`config.mk`:
```
export PLATFORM = ihp-sg13g2
export DESIGN_NAME = ifetch_line_responder
export DESIGN_NICKNAME = d
export VERILOG_FILES = /design/src/rtl/ifetch_line_responder.sv
export SDC_FILE = /design/constraint.sdc
export NUM_CORES = 1
export LEC_CHECK = 0
export BUFFER_PORTS_ARGS = -buffer_cell sg13g2_buf_2
export CAP_MARGIN = 20
export CORE_MARGIN = 20
export CORE_UTILIZATION = 51
export CTS_CLUSTER_SIZE = 6
export DETAILED_ROUTE_END_ITERATION = 12
export GPL_TIMING_DRIVEN = 1
export MAX_ROUTING_LAYER = Metal4
export PLACE_DENSITY = 0.81
export SYNTH_ARGS = -nofsm -noshare
export SYNTH_HDL_FRONTEND = slang
export SYNTH_SLANG_ARGS = --single-unit
```
`constraint.sdc`:
```
create_clock -name clk_i -period 5.09 [get_ports clk_i]
set_input_delay 0.7635 -clock clk_i [delete_from_list [all_inputs] [get_ports clk_i]]
set_output_delay 0.7635 -clock clk_i [all_outputs]
set_load 0.05 [all_outputs]
```
`src/rtl/ifetch_line_responder.sv`:
```
`default_nettype none
// ============================================================================
//  Module   : ifetch_line_responder
//  Purpose  : Instruction-side line responder. It keeps one buffered line of
//             4 instructions (tag + valid) and returns it to the fetch stage
//             for any PC inside that line. On a miss it fills the line from a
//             32-bit-beat backing memory (4 read beats, up to 4 outstanding)
//             and then responds.
//  Ports    : clk_i / reset_i        clock, asynchronous active-high reset
//             req_valid_i/req_ready_o/req_pc_i        fetch request channel
//             resp_valid_o/resp_ready_i/resp_idata_o  line response channel
//             mem_req_valid_o/mem_req_ready_i/mem_addr_o  memory read request
//             mem_rdata_valid_i/mem_rdata_i               memory read data
//             flush_i                invalidate the line buffer
//  Config   : IFLR_CRITICAL_WORD_FIRST_EN - when defined, the fill starts at
//             the requested word (req_pc_i[3:2]) and wraps modulo 4; when
//             undefined the fill order is always 0,1,2,3.
//  Revision : 1.0 - initial release
// ============================================================================

`ifndef ADDR_LEN
`define ADDR_LEN 32
`endif
`ifndef INSN_LEN
`define INSN_LEN 32
`endif

module ifetch_line_responder #(
  parameter int ADDR_W = `ADDR_LEN,
  parameter int DATA_W = `INSN_LEN
) (
  input  logic                  clk_i,
  input  logic                  reset_i,
  input  logic                  req_valid_i,
  output logic                  req_ready_o,
  input  logic [ADDR_W-1:0]     req_pc_i,
  output logic                  resp_valid_o,
  input  logic                  resp_ready_i,
  output logic [4*DATA_W-1:0]   resp_idata_o,
  output logic                  mem_req_valid_o,
  input  logic                  mem_req_ready_i,
  output logic [ADDR_W-1:0]     mem_addr_o,
  input  logic                  mem_rdata_valid_i,
  input  logic [DATA_W-1:0]     mem_rdata_i,
  input  logic                  flush_i
);

  localparam int TAG_W = ADDR_W - 4;

  typedef enum logic [1:0] {
    S_IDLE = 2'd0,
    S_FILL = 2'd1,
    S_RESP = 2'd2
  } state_t;

  state_t               r_state;
  state_t               w_state_nxt;

  logic                 r_valid;
  logic [TAG_W-1:0]     r_tag;
  logic [2:0]           r_req_cnt;     // requests accepted by memory, 0..4
  logic [1:0]           r_dat_cnt;     // data beats received, 0..3
  logic                 r_flush_seen;  // flush observed during the current fill
  logic [4*DATA_W-1:0]  r_line;

  logic                 w_req_ready;
  logic                 w_resp_valid;
  logic                 w_mem_req_valid;
  logic                 w_accept;
  logic                 w_hit;
  logic                 w_beat_in;
  logic                 w_last_beat;
  logic [1:0]           w_base;
  logic [1:0]           w_issue_beat;
  logic [1:0]           w_wr_slot;
  logic [TAG_W-1:0]     w_req_tag;
  logic                 w_unused_pc;

  assign w_req_tag   = req_pc_i[ADDR_W-1:4];
  // Word-select bits are consumed by fetch, not here (except for the
  // critical-word start position).
  assign w_unused_pc = ^req_pc_i[3:0];

`ifdef IFLR_CRITICAL_WORD_FIRST_EN
  logic [1:0] r_base;

  always_ff @(posedge clk_i or posedge reset_i) begin
    if (reset_i) begin
      r_base <= 2'b00;
    end else if (w_accept && !w_hit) begin
      r_base <= req_pc_i[3:2];
    end
  end

  assign w_base = r_base;
`else
  assign w_base = 2'b00;
`endif

  // Beat positions wrap naturally in 2 bits, giving the modulo-4 fill order.
  assign w_issue_beat = w_base + r_req_cnt[1:0];
  assign w_wr_slot    = w_base + r_dat_cnt;

  always_ff @(posedge clk_i or posedge reset_i) begin
    if (reset_i) begin
      r_state <= S_IDLE;
    end else begin
      r_state <= w_state_nxt;
    end
  end

  always_comb begin
    w_state_nxt     = r_state;
    w_req_ready     = 1'b0;
    w_resp_valid    = 1'b0;
    w_mem_req_valid = 1'b0;
    w_accept        = 1'b0;
    w_beat_in       = 1'b0;
    w_last_beat     = 1'b0;
    // A flush on the request cycle forces a miss.
    w_hit           = r_valid && (r_tag == w_req_tag) && !flush_i;
    case (r_state)
      S_IDLE: begin
        w_req_ready = 1'b1;
        if (req_valid_i) begin
          w_accept    = 1'b1;
          w_state_nxt = w_hit ? S_RESP : S_FILL;
        end
      end
      S_FILL: begin
        w_mem_req_valid = ~r_req_cnt[2];
        w_beat_in       = mem_rdata_valid_i;
        if (mem_rdata_valid_i && (r_dat_cnt == 2'd3)) begin
          w_last_beat = 1'b1;
          w_state_nxt = S_RESP;
        end
      end
      S_RESP: begin
        w_resp_valid = 1'b1;
        if (resp_ready_i) begin
          w_state_nxt = S_IDLE;
        end
      end
      default: begin
        w_state_nxt = S_IDLE;
      end
    endcase
  end

  always_ff @(posedge clk_i or posedge reset_i) begin
    if (reset_i) begin
      r_valid      <= 1'b0;
      r_tag        <= '0;
      r_req_cnt    <= 3'd0;
      r_dat_cnt    <= 2'd0;
      r_flush_seen <= 1'b0;
      r_line       <= '0;
    end else begin
      if (w_accept && !w_hit) begin
        r_tag        <= w_req_tag;
        r_valid      <= 1'b0;
        r_req_cnt    <= 3'd0;
        r_dat_cnt    <= 2'd0;
        r_flush_seen <= 1'b0;
      end

      if (w_mem_req_valid && mem_req_ready_i) begin
        r_req_cnt <= r_req_cnt + 3'd1;
      end

      if (w_beat_in) begin
        for (int k = 0; k < 4; k++) begin
          if (w_wr_slot == 2'(k)) begin
            r_line[k*DATA_W +: DATA_W] <= mem_rdata_i;
          end
        end
        r_dat_cnt <= r_dat_cnt + 2'd1;
      end

      // A flush seen at any point of the fill keeps the new line invalid,
      // although the response for it is still delivered.
      if (w_last_beat) begin
        r_valid <= ~(r_flush_seen | flush_i);
      end

      if (flush_i) begin
        r_valid <= 1'b0;
        if (r_state == S_FILL) begin
          r_flush_seen <= 1'b1;
        end
      end
    end
  end

  assign req_ready_o     = w_req_ready & ~reset_i;
  assign resp_valid_o    = w_resp_valid;
  assign resp_idata_o    = r_line;
  assign mem_req_valid_o = w_mem_req_valid;
  assign mem_addr_o      = {r_tag, w_issue_beat, 2'b00};

endmodule
`default_nettype wire
```
==> results of run 1 <==
-- stage by stage --
stage / power, mW / cells / util (%) / area [sq um]
floorplan: 4.55 / 435 / - / 12400
global placement: 5.15 / 685 / 60.8 / 14300
detailed placement: 5.21 / 685 / 60.8 / 14300
CTS: 6.58 / 739 / 67.3 / 15800
global route: 6.76 / 739 / 67.3 / 15800
finish: 6.54 / 739 / 67.3 / 15800
-- cell type report --
| class | count | area (sq um) |
|---|---|---|
| clock buffers | 49 | 1500 |
| clock inverters | 5 | 27.2 |
| fillers | 992 | 7680 |
| inverters | 5 | 27.2 |
| multi-input cells | 238 | 3770 |
| flip-flops and latches | 165 | 8080 |
| tie cells | 2 | 14.5 |
| repair buffers | 275 | 2410 |
-- tightest hold or removal path: stages, from the launching register on --
cell and delay (ns):
dfrbpq_1 0.17, inv_1 0.04, o21ai_1 0.06
-- metal layers --
layer	part of all wire, %	wire, microns
Metal5	0	0
Metal3	50	13000
Metal4	1.0	263
Metal2	49	12800
-- worst paths after layout --
check	from	slack [ns]	depth (start not counted)	end
worst min register to register	r_req_cnt[2]	0.31	2	r_req_cnt[2]
min in group asynchronous	reset_i	0.75	2	resp_idata_o[44]
max in group asynchronous	reset_i	3.33	6	resp_idata_o[88]
worst max-delay path	req_pc_i[14]	3.19	9	r_tag[21]
worst min-delay path	r_req_cnt[2]	0.31	2	r_req_cnt[2]
worst max register to register	r_state[0]	3.24	6	resp_idata_o[74]
-- flip-flops by register name, indices dropped and copies added, names as in the netlist --
signal / flops
resp_idata_o: 128
r_tag: 28
r_req_cnt: 3
r_dat_cnt: 2
r_state: 2
r_flush_seen: 1
r_valid: 1
-- placed cells by master (no fill, tap or decap), types with 2 or more instances in the layout --
cell | netlist | final
nor2_1 | 4 | 4
a21oi_1 | 3 | 3
nand2_1 | 10 | 10
buf_8 | 11 | 33
buf_16 | 3 | 16
xnor2_1 | 28 | 28
mux2_1 | 150 | 150
nor2b_1 | 4 | 4
dfrbpq_1 | 165 | 165
nand3_1 | 4 | 4
o21ai_1 | 9 | 9
tielo | 1 | 2
inv_1 | 5 | 10
nand4_1 | 6 | 6
nor4_2 | 2 | 2
nor3_1 | 2 | 2
buf_2 | 2 | 227
and2_1 | 2 | 2
buf_1 | 5 | 48
mux2_2 | 6 | 6
-- logic make-up after synthesis --
| logic type | Yosys count | share of synthesized area (%) |
|---|---|---|
| xor+xnor | 28 | 3.28 |
| mux | 156 | 22.9 |
| buf+inv | 30 | 4.32 |
| compound gates | 14 | 1.10 |
| simple gates | 40 | 3.10 |
| flops | 165 | 65.2 |
| other cells | 1 | 0.0586 |
-- power breakdown --
| group | internal, mW | switching, mW |
|---|---|---|
| registers | 2.64 | 0.267 |
| clock network | 0.934 | 0.415 |
| logic | 0.799 | 1.48 |
==> results by group, run 1 <==
Route
  • WL/cell: 35.3 microns
  • Vias/cell: 5.96
  • # DRC: 0
  • Iter 0 DRT Violations: 181
  • WL final: 26.1 mm
  • Via Count: 4,402
  • Drt pass-1 iters: 4
  • DRT antenna net count: 0

Logic synthesis
  • Yosys Warn Count: 1
  • Post-Syn Instances: 434
  • Register area share after synthesis: 65.2%
  • Ranking of synthesized cells by area: dfrbpq_1 (65%), mux2_1 (22%), xnor2_1 (3.3%)
  • Cell taking the most area after synthesis: dfrbpq_1
  • Synth top cells by count: dfrbpq_1 (165), mux2_1 (150), xnor2_1 (28)
  • Library cells used by synthesis: 29
  • Avg Inst Size Synth: 28.6 sq um
  • Synth Cell Area: 0.0124 sq mm
  • Seq cells post-synth: 165
  • Most frequent cell after synthesis: dfrbpq_1
  • Yosys top cell area share: 65.2%
  • Predominant post-synthesis flop cell: dfrbpq_1

Critical path
  • Most frequent CP cell: buf_1
  • Crit-path leading delay family: buffers and inverters
  • Crit path buf inv count: 4
  • Worst path cell trace: buf_2, xnor2_1, nand4_1, nor4_2, a21oi_2, buf_1, buf_1, buf_1, mux2_2
  • Worst Path Required: 5.34 ns
  • Crit path kind: primary input to flip-flop
  • CP Launch Type: primary input
  • Crit path max fanout: 7
  • Worst Setup End Kind: flip-flop
  • CP max stage delay: 0.24 ns
  • Critical Path AT: 2.15 ns
  • Crit-path slowest cell: nor4_2

Timing
  • TNS Setup: 0 ns
  • Minimum clock period: 1.90 ns
  • Crit share post-route: 37.3%
  • Final Hold Viols: 0
  • Relative slew slack: 84.1%
  • Worst Hold Margin: 0.307 ns
  • Max Slew Vio Count: 0
  • Actual slew at the worst max-slew pin: 0.398 ns
  • Final worst slack: 3.19 ns
  • RSZ-0062 raised after global routing: false
  • Pins over their fanout limit: 1
  • Max frequency: 526 MHz
  • Max Clock Skew: 0.00614 ns
  • Final Setup Violations: 0

Global route
  • GR Util Metal4: 0%
  • GRT Metal2 Usage: 20.5%
  • Metal3 Track Usage GR: 15.6%
  • Largest net degree at the start of global routing: 17
  • GRT Util Overall: 12.4%
  • Total grt overflow: 0
  • First-pass GRT wire length: 38.5 mm
  • Number of global-route vias before repair: 4,957
  • Initial antenna violation count: 0
  • Top Usage Layer GRT: Metal2

Floorplanning
  • Core box area: 0.0235 sq mm
  • Die W: 196 microns
  • Starting density of the core: 52.7%
  • Die ar.: 0.0384 sq mm
  • Die Y: 196 microns
  • # Taps: 0
  • Site Rows: 40
  • Io pins: 234

Cells and area
  • Antenna diode count: 0
  • Area growth from synthesis to layout: 27.7%
  • Layout Nets: 807
  • Share of post-route cells with drive strength above 1: 39.0%

Clock network
  • Post-CTS Setup Inserts: 0
  • CTS root buffer: buf_8
  • Clock sink total: 165
  • CTS tree: built
  • CTS-repair resized insts: 0
  • Cts hold-fix bufs: 0
  • H-tree levels: 5
  • Clk Latency, worst-skew pair: 0.37 ns
  • Clock slew at reported path FFs: 0.03 ns
  • Number of buffers created by CTS: 49
  • Max clock buf depth: 3

Power
  • Leakage: 626 nW
  • Worst vdd ir: 3630 uV
  • PD cells: 413 mW/mm^2

Run status
  • Outcome: complete, but fails checks
  • Failing checks: fanout limit

Worst hold path
  • Hold WC Path Type: flip-flop to flip-flop

Placed design
  • Detailed Place HPWL: 20.6 mm
  • GP Congestion: 0.789
  • Pre-CTS WS: 2.81 ns
  • I/O Buffers: 227

Run
  • Max cap viols: 0
No activity file was read; power rests on OpenSTA's default activity.
==> inputs of run 2 (changes only) <==
CORE_UTILIZATION = 46   (was 51)
PLACE_DENSITY = 0.77   (was 0.81)
clock period = 1.7 ns   (was 5.09 ns; I/O delays follow)
==> run 2 against run 1 <==
Net effect:
- the flow still finishes with violations (fanout limit)
- clock skew fell by 0.0024 ns
- critical path depth decreased by 3
- via count increased by 0.86%
- non-clock buffer count up 9
- combinational power rose to 3.0 times the previous value
- core utilization fell by 5.6 points
- cell count grew 1.2%
- flip-flop and latch count stayed put
- worst hold slack got worse by 0.23 ns
- register-to-register slack got worse by 3.1 ns
- die area is 8.6% higher
- largest cell class unchanged
- highest routed layer unchanged
==> results by group, run 2 (same netlist as run 1, synthesis figures left out) <==
Run status
  • Outcome: complete, but fails checks
  • Failing checks: fanout limit

Critical path
  • Crit path kind: flip-flop to flip-flop
  • Critical Path AT: 1.83 ns
  • Worst reg2reg path depth: 6
  • CP Launch Type: flip-flop
  • Setup slack, reg-to-reg: 0.12 ns
  • Worst r2r dst: resp_idata_o[20]
  • Worst Path Required: 1.95 ns
  • Worst Setup End Kind: flip-flop
  • Crit path max fanout: 8
  • Critical R2R Launch: r_state[0]

Power
  • PD cells: 1230 mW/mm^2
  • Pwr Total: 19.7 mW
  • Leakage: 767 nW
  • Worst vdd ir: 34,200 uV

Route
  • Drt pass-1 iters: 4
  • Iter 0 DRT Violations: 130
  • DRT antenna net count: 0
  • Metal3 routed WL: 13.2 mm
  • DRT Metal2 WL: 13.7 mm
  • WL Metal4: 151 microns
  • WL final: 27.0 mm
  • Vias/cell: 5.94
  • # DRC: 0
  • Via Count: 4,440
  • WL/cell: 36.2 microns

Clock network
  • Max clock buf depth: 3
  • CTS root buffer: buf_8
  • Clock sink total: 165
  • Number of buffers created by CTS: 49
  • Post-CTS Setup Inserts: 0
  • CTS tree: built
  • Clk Latency, worst-skew pair: 0.37 ns
  • Clock slew at reported path FFs: 0.03 ns
  • H-tree levels: 5

Cells and area
  • Antenna diode count: 0
  • # fillers: 1,205
  • Area growth from synthesis to layout: 29.4%
  • Layout Nets: 816
  • Final Core Density: 61.7%
  • Most frequent cells in the layout: buf_2 (235), dfrbpq_1 (165), mux2_1 (150)
  • Most common cell after layout, fill and taps aside: buf_2
  • Max reg flops: 128
  • Share of post-route cells with drive strength above 1: 41.2%

Floorplanning
  • Io pins: 234
  • Die W: 204 microns
  • Site Rows: 42
  • Core box area: 0.0260 sq mm
  • # Taps: 0
  • Die ar.: 0.0417 sq mm
  • Die Y: 204 microns
  • Starting density of the core: 47.7%

Timing
  • Max Slew Vio Count: 0
  • Final Setup Violations: 0
  • RSZ-0062 raised after global routing: false
  • TNS Setup: 0 ns
  • Crit share post-route: 93.0%
  • Relative slew slack: 88.8%
  • Max frequency: 632 MHz
  • Actual slew at the worst max-slew pin: 0.281 ns
  • Pins over their fanout limit: 1
  • Minimum clock period: 1.58 ns
  • Final Hold Viols: 0
  • Max Clock Skew: 0.00371 ns
  • Final worst slack: 0.119 ns

Placed design
  • GP Congestion: 0.765
  • I/O Buffers: 227
  • Pre-CTS WS: 0.107 ns
  • Detailed Place HPWL: 21.0 mm

Global route
  • Largest net degree at the start of global routing: 17
  • Total grt overflow: 0
  • First-pass GRT wire length: 40.4 mm
  • Initial antenna violation count: 0
  • Number of global-route vias before repair: 5,094
  • GRT Util Overall: 11.9%

Run
  • Max cap viols: 0

Worst hold path
  • Hold path startpoint: flush_i
  • WHS Endpoint: r_flush_seen
  • Hold path depth: 3
  • Hold WC Path Type: primary input to flip-flop
[run 2: cell count changes in the layout (fill, tap and decap cells not counted), sizes merged]
| cell | delta |
|---|---|
| buf | +9 |
[run 2: power by group]
group,internal (mW),total [mW],switching [mW]
clock network,2.80,4.04,1.25
registers,7.90,8.72,0.811
logic,2.46,6.91,4.45
[run 2: metal layers]
metal	track usage, %	share of wire, %	vias up
Metal5	-	0	-
Metal4	0	0.56	0
Metal3	14.9	49	22
Metal2	19.9	51	2136
Metal1	-	-	2282
[run 2: per-stage QoR]
step	hold WS, ns	area (sq um)	instances
finish	0.0726	16000	748
global route	0.0571	16000	748
CTS	0.0614	16000	748
detailed placement	0.296	14500	694
global placement	0.293	14500	693
floorplan	0.277	12400	435
[run 2: how the worst max path moves through the flow]
| stage | start | endpoint | slack, ns | cells after the start |
|---|---|---|---|---|
| final | r_state[0] | resp_idata_o[20] | 0.12 | 6 |
| after global routing | r_state[0] | resp_idata_o[25] | 0.0006 | 6 |
| after CTS | r_state[0] | resp_idata_o[125] | 0.08 | 5 |
| after detailed placement | r_state[0] | resp_idata_o[20] | 0.11 | 6 |
| after global placement | r_state[0] | resp_idata_o[125] | 0.11 | 5 |
| after floorplan | r_tag[10] | r_tag[11] | 0.38 | 7 |
[run 2: timing repair]
item | in CTS | in global routing
endpoints found under the hold margin | 0 | 0
endpoints found under the setup margin | 0 | 1
hold buffers | 0 | 0
resized for setup | 0 | 1
[run 2: worst max-delay path: stages, from the launching register on]
cell and delay [ns]:
dfrbpq_1 0.22, nor2b_2 0.20, nand3_1 0.18, nor2_2 0.22, buf_4 0.17, buf_1 0.25
mux2_1 0.23
[run 2: area by class of cell]
| type | count | area, sq um | area share, % |
|---|---|---|---|
| Timing Repair Buffer | 284 | 2610 | 16.2 |
| Sequential cell | 165 | 8080 | 50.4 |
| Tie cell | 2 | 14.5 | 0.0905 |
| Inverter | 5 | 32.7 | 0.204 |
| Clock inverter | 5 | 27.2 | 0.170 |
| Clock buffer | 49 | 1500 | 9.38 |
| Multi-Input combinational cell | 238 | 3770 | 23.5 |
==> inputs of run 3 (changes only) <==
REMOVE_ABC_BUFFERS = 1   (was not set)
==> run 3 against run 2 <==
Net effect:
- the flow still finishes with violations (fanout limit)
- flip-flop and latch count stayed put
- fmax is 8.7% higher
- register-to-register slack better by 0.13 ns
- critical path type unchanged
- critical endpoint is now resp_idata_o[79]
==> results by group, run 3 (same netlist as run 1, synthesis figures left out) <==
Run status
  • Outcome: complete, but fails checks
  • Failing checks: fanout limit

Critical path
  • Crit path max fanout: 8
  • CP max stage delay: 0.25 ns
  • CP Launch Type: flip-flop
  • Crit-path slowest cell: buf_1
  • Worst path cell trace: nor2b_2, nand3_1, nor2_1, buf_8, buf_1, mux2_1
  • Critical Path AT: 1.70 ns
  • Crit path kind: flip-flop to flip-flop
  • Worst Path Required: 1.95 ns
  • Worst Setup End Kind: flip-flop

Timing
  • Final Hold Viols: 0
  • Max frequency: 687 MHz
  • Final Setup Violations: 0
  • RSZ-0062 raised after global routing: false
  • Relative slew slack: 88.7%
  • Minimum clock period: 1.45 ns
  • Max Slew Vio Count: 0
  • TNS Setup: 0 ns
  • Pins over their fanout limit: 1
  • Final worst slack: 0.245 ns
  • Actual slew at the worst max-slew pin: 0.283 ns
  • Worst Hold Margin: 0.0757 ns
  • Max Clock Skew: 0.00844 ns
  • Crit share post-route: 85.6%

Power
  • Leakage: 770 nW
  • Pwr Total: 19.6 mW
  • Worst vdd ir: 8630 uV
  • PD cells: 1230 mW/mm^2

Route
  • # DRC: 0
  • WL/cell: 35.2 microns
  • Iter 0 DRT Violations: 146
  • DRT antenna net count: 0
  • Via Count: 4,447
  • Drt pass-1 iters: 4
  • WL final: 26.5 mm
  • Vias/cell: 5.91

Floorplanning
  • Die Y: 204 microns
  • Core box area: 0.0260 sq mm
  • Die ar.: 0.0417 sq mm
  • Starting density of the core: 47.7%
  • Site Rows: 42
  • # Taps: 0
  • Io pins: 234
  • Die W: 204 microns

Global route
  • Total grt overflow: 0
  • GRT Util Overall: 11.5%
  • Largest net degree at the start of global routing: 17
  • Initial antenna violation count: 0
  • Number of global-route vias before repair: 5,095
  • First-pass GRT wire length: 39.1 mm

Cells and area
  • Final Core Density: 61.5%
  • Area growth from synthesis to layout: 29.0%
  • Layout Nets: 821
  • Final Instance Count excl. Fillers: 753
  • # fillers: 1,193
  • Most frequent cells in the layout: buf_2 (239), dfrbpq_1 (165), mux2_1 (150)
  • Max reg flops: 128
  • Share of post-route cells with drive strength above 1: 40.2%
  • Antenna diode count: 0
  • Most common cell after layout, fill and taps aside: buf_2
  • Multi-input gate area in the final layout: 0.00377 sq mm
  • Seq. cell area: 0.00808 sq mm
  • Design area: 0.0160 sq mm

Clock network
  • Max clock buf depth: 3
  • CTS tree: built
  • Number of buffers created by CTS: 49
  • Post-CTS Setup Inserts: 0
  • Clock sink total: 165
  • CTS-repair resized insts: 0
  • H-tree levels: 5
  • CTS root buffer: buf_8
  • Clk Latency, worst-skew pair: 0.37 ns
  • Cts hold-fix bufs: 0
  • Clock slew at reported path FFs: 0.03 ns

Placed design
  • I/O Buffers: 227
  • Cell Area, Placed: 0.0145 sq mm
  • Detailed Place HPWL: 21.0 mm
  • GP Congestion: 0.786
  • Placed cells: 699
  • Pre-CTS WS: 0.161 ns

Run
  • Max cap viols: 0

Worst hold path
  • Hold WC Path Type: primary input to flip-flop
## run 3: cell count changes in the layout (fill, tap and decap cells not counted), sizes merged
| cell | before | now |
|---|---|---|
| buf | 333 | 338 |
## run 3: area by class of cell
type | count | share of cell area (%)
clock buffers | 49 | 9.41
clock inverters | 5 | 0.170
inverters | 5 | 0.170
multi-input cells | 238 | 23.6
flip-flops and latches | 165 | 50.6
tie cells | 2 | 0.0908
repair buffers | 289 | 16.0
## run 3: report_power, final
part | switching (mW) | total, mW | internal (mW)
registers | 0.813 | 8.72 | 7.91
logic | 4.43 | 6.86 | 2.42
clock network | 1.24 | 4.04 | 2.80
## run 3: per-layer routing
metal,vias up,GRT usage [%],wire length (microns)
Metal1,2289,-,-
Metal2,2130,18.8,13200
Metal3,28,14.7,13200
Metal4,0,0,157
Metal5,-,-,0
## run 3: critical path, delay by kind of cell (launching register included)
family | cells | cell delay (ns)
mux | 1 | 0.23
flops | 1 | 0.22
buf+inv | 2 | 0.37
simple gates | 3 | 0.50
## run 3: path summary, 6_finish.rpt
| kind | endpoint | start | cells after the start | slack, ns |
|---|---|---|---|---|
| max in group asynchronous | resp_idata_o[89] | reset_i | 5 | 0.82 |
| worst max-delay path | resp_idata_o[79] | r_state[0] | 6 | 0.25 |
| worst max register to register | resp_idata_o[79] | r_state[0] | 6 | 0.25 |
| worst min register to register | r_req_cnt[2] | r_req_cnt[2] | 2 | 0.30 |
| min in group asynchronous | resp_idata_o[19] | reset_i | 3 | 0.33 |
| worst min-delay path | r_flush_seen | flush_i | 3 | 0.08 |
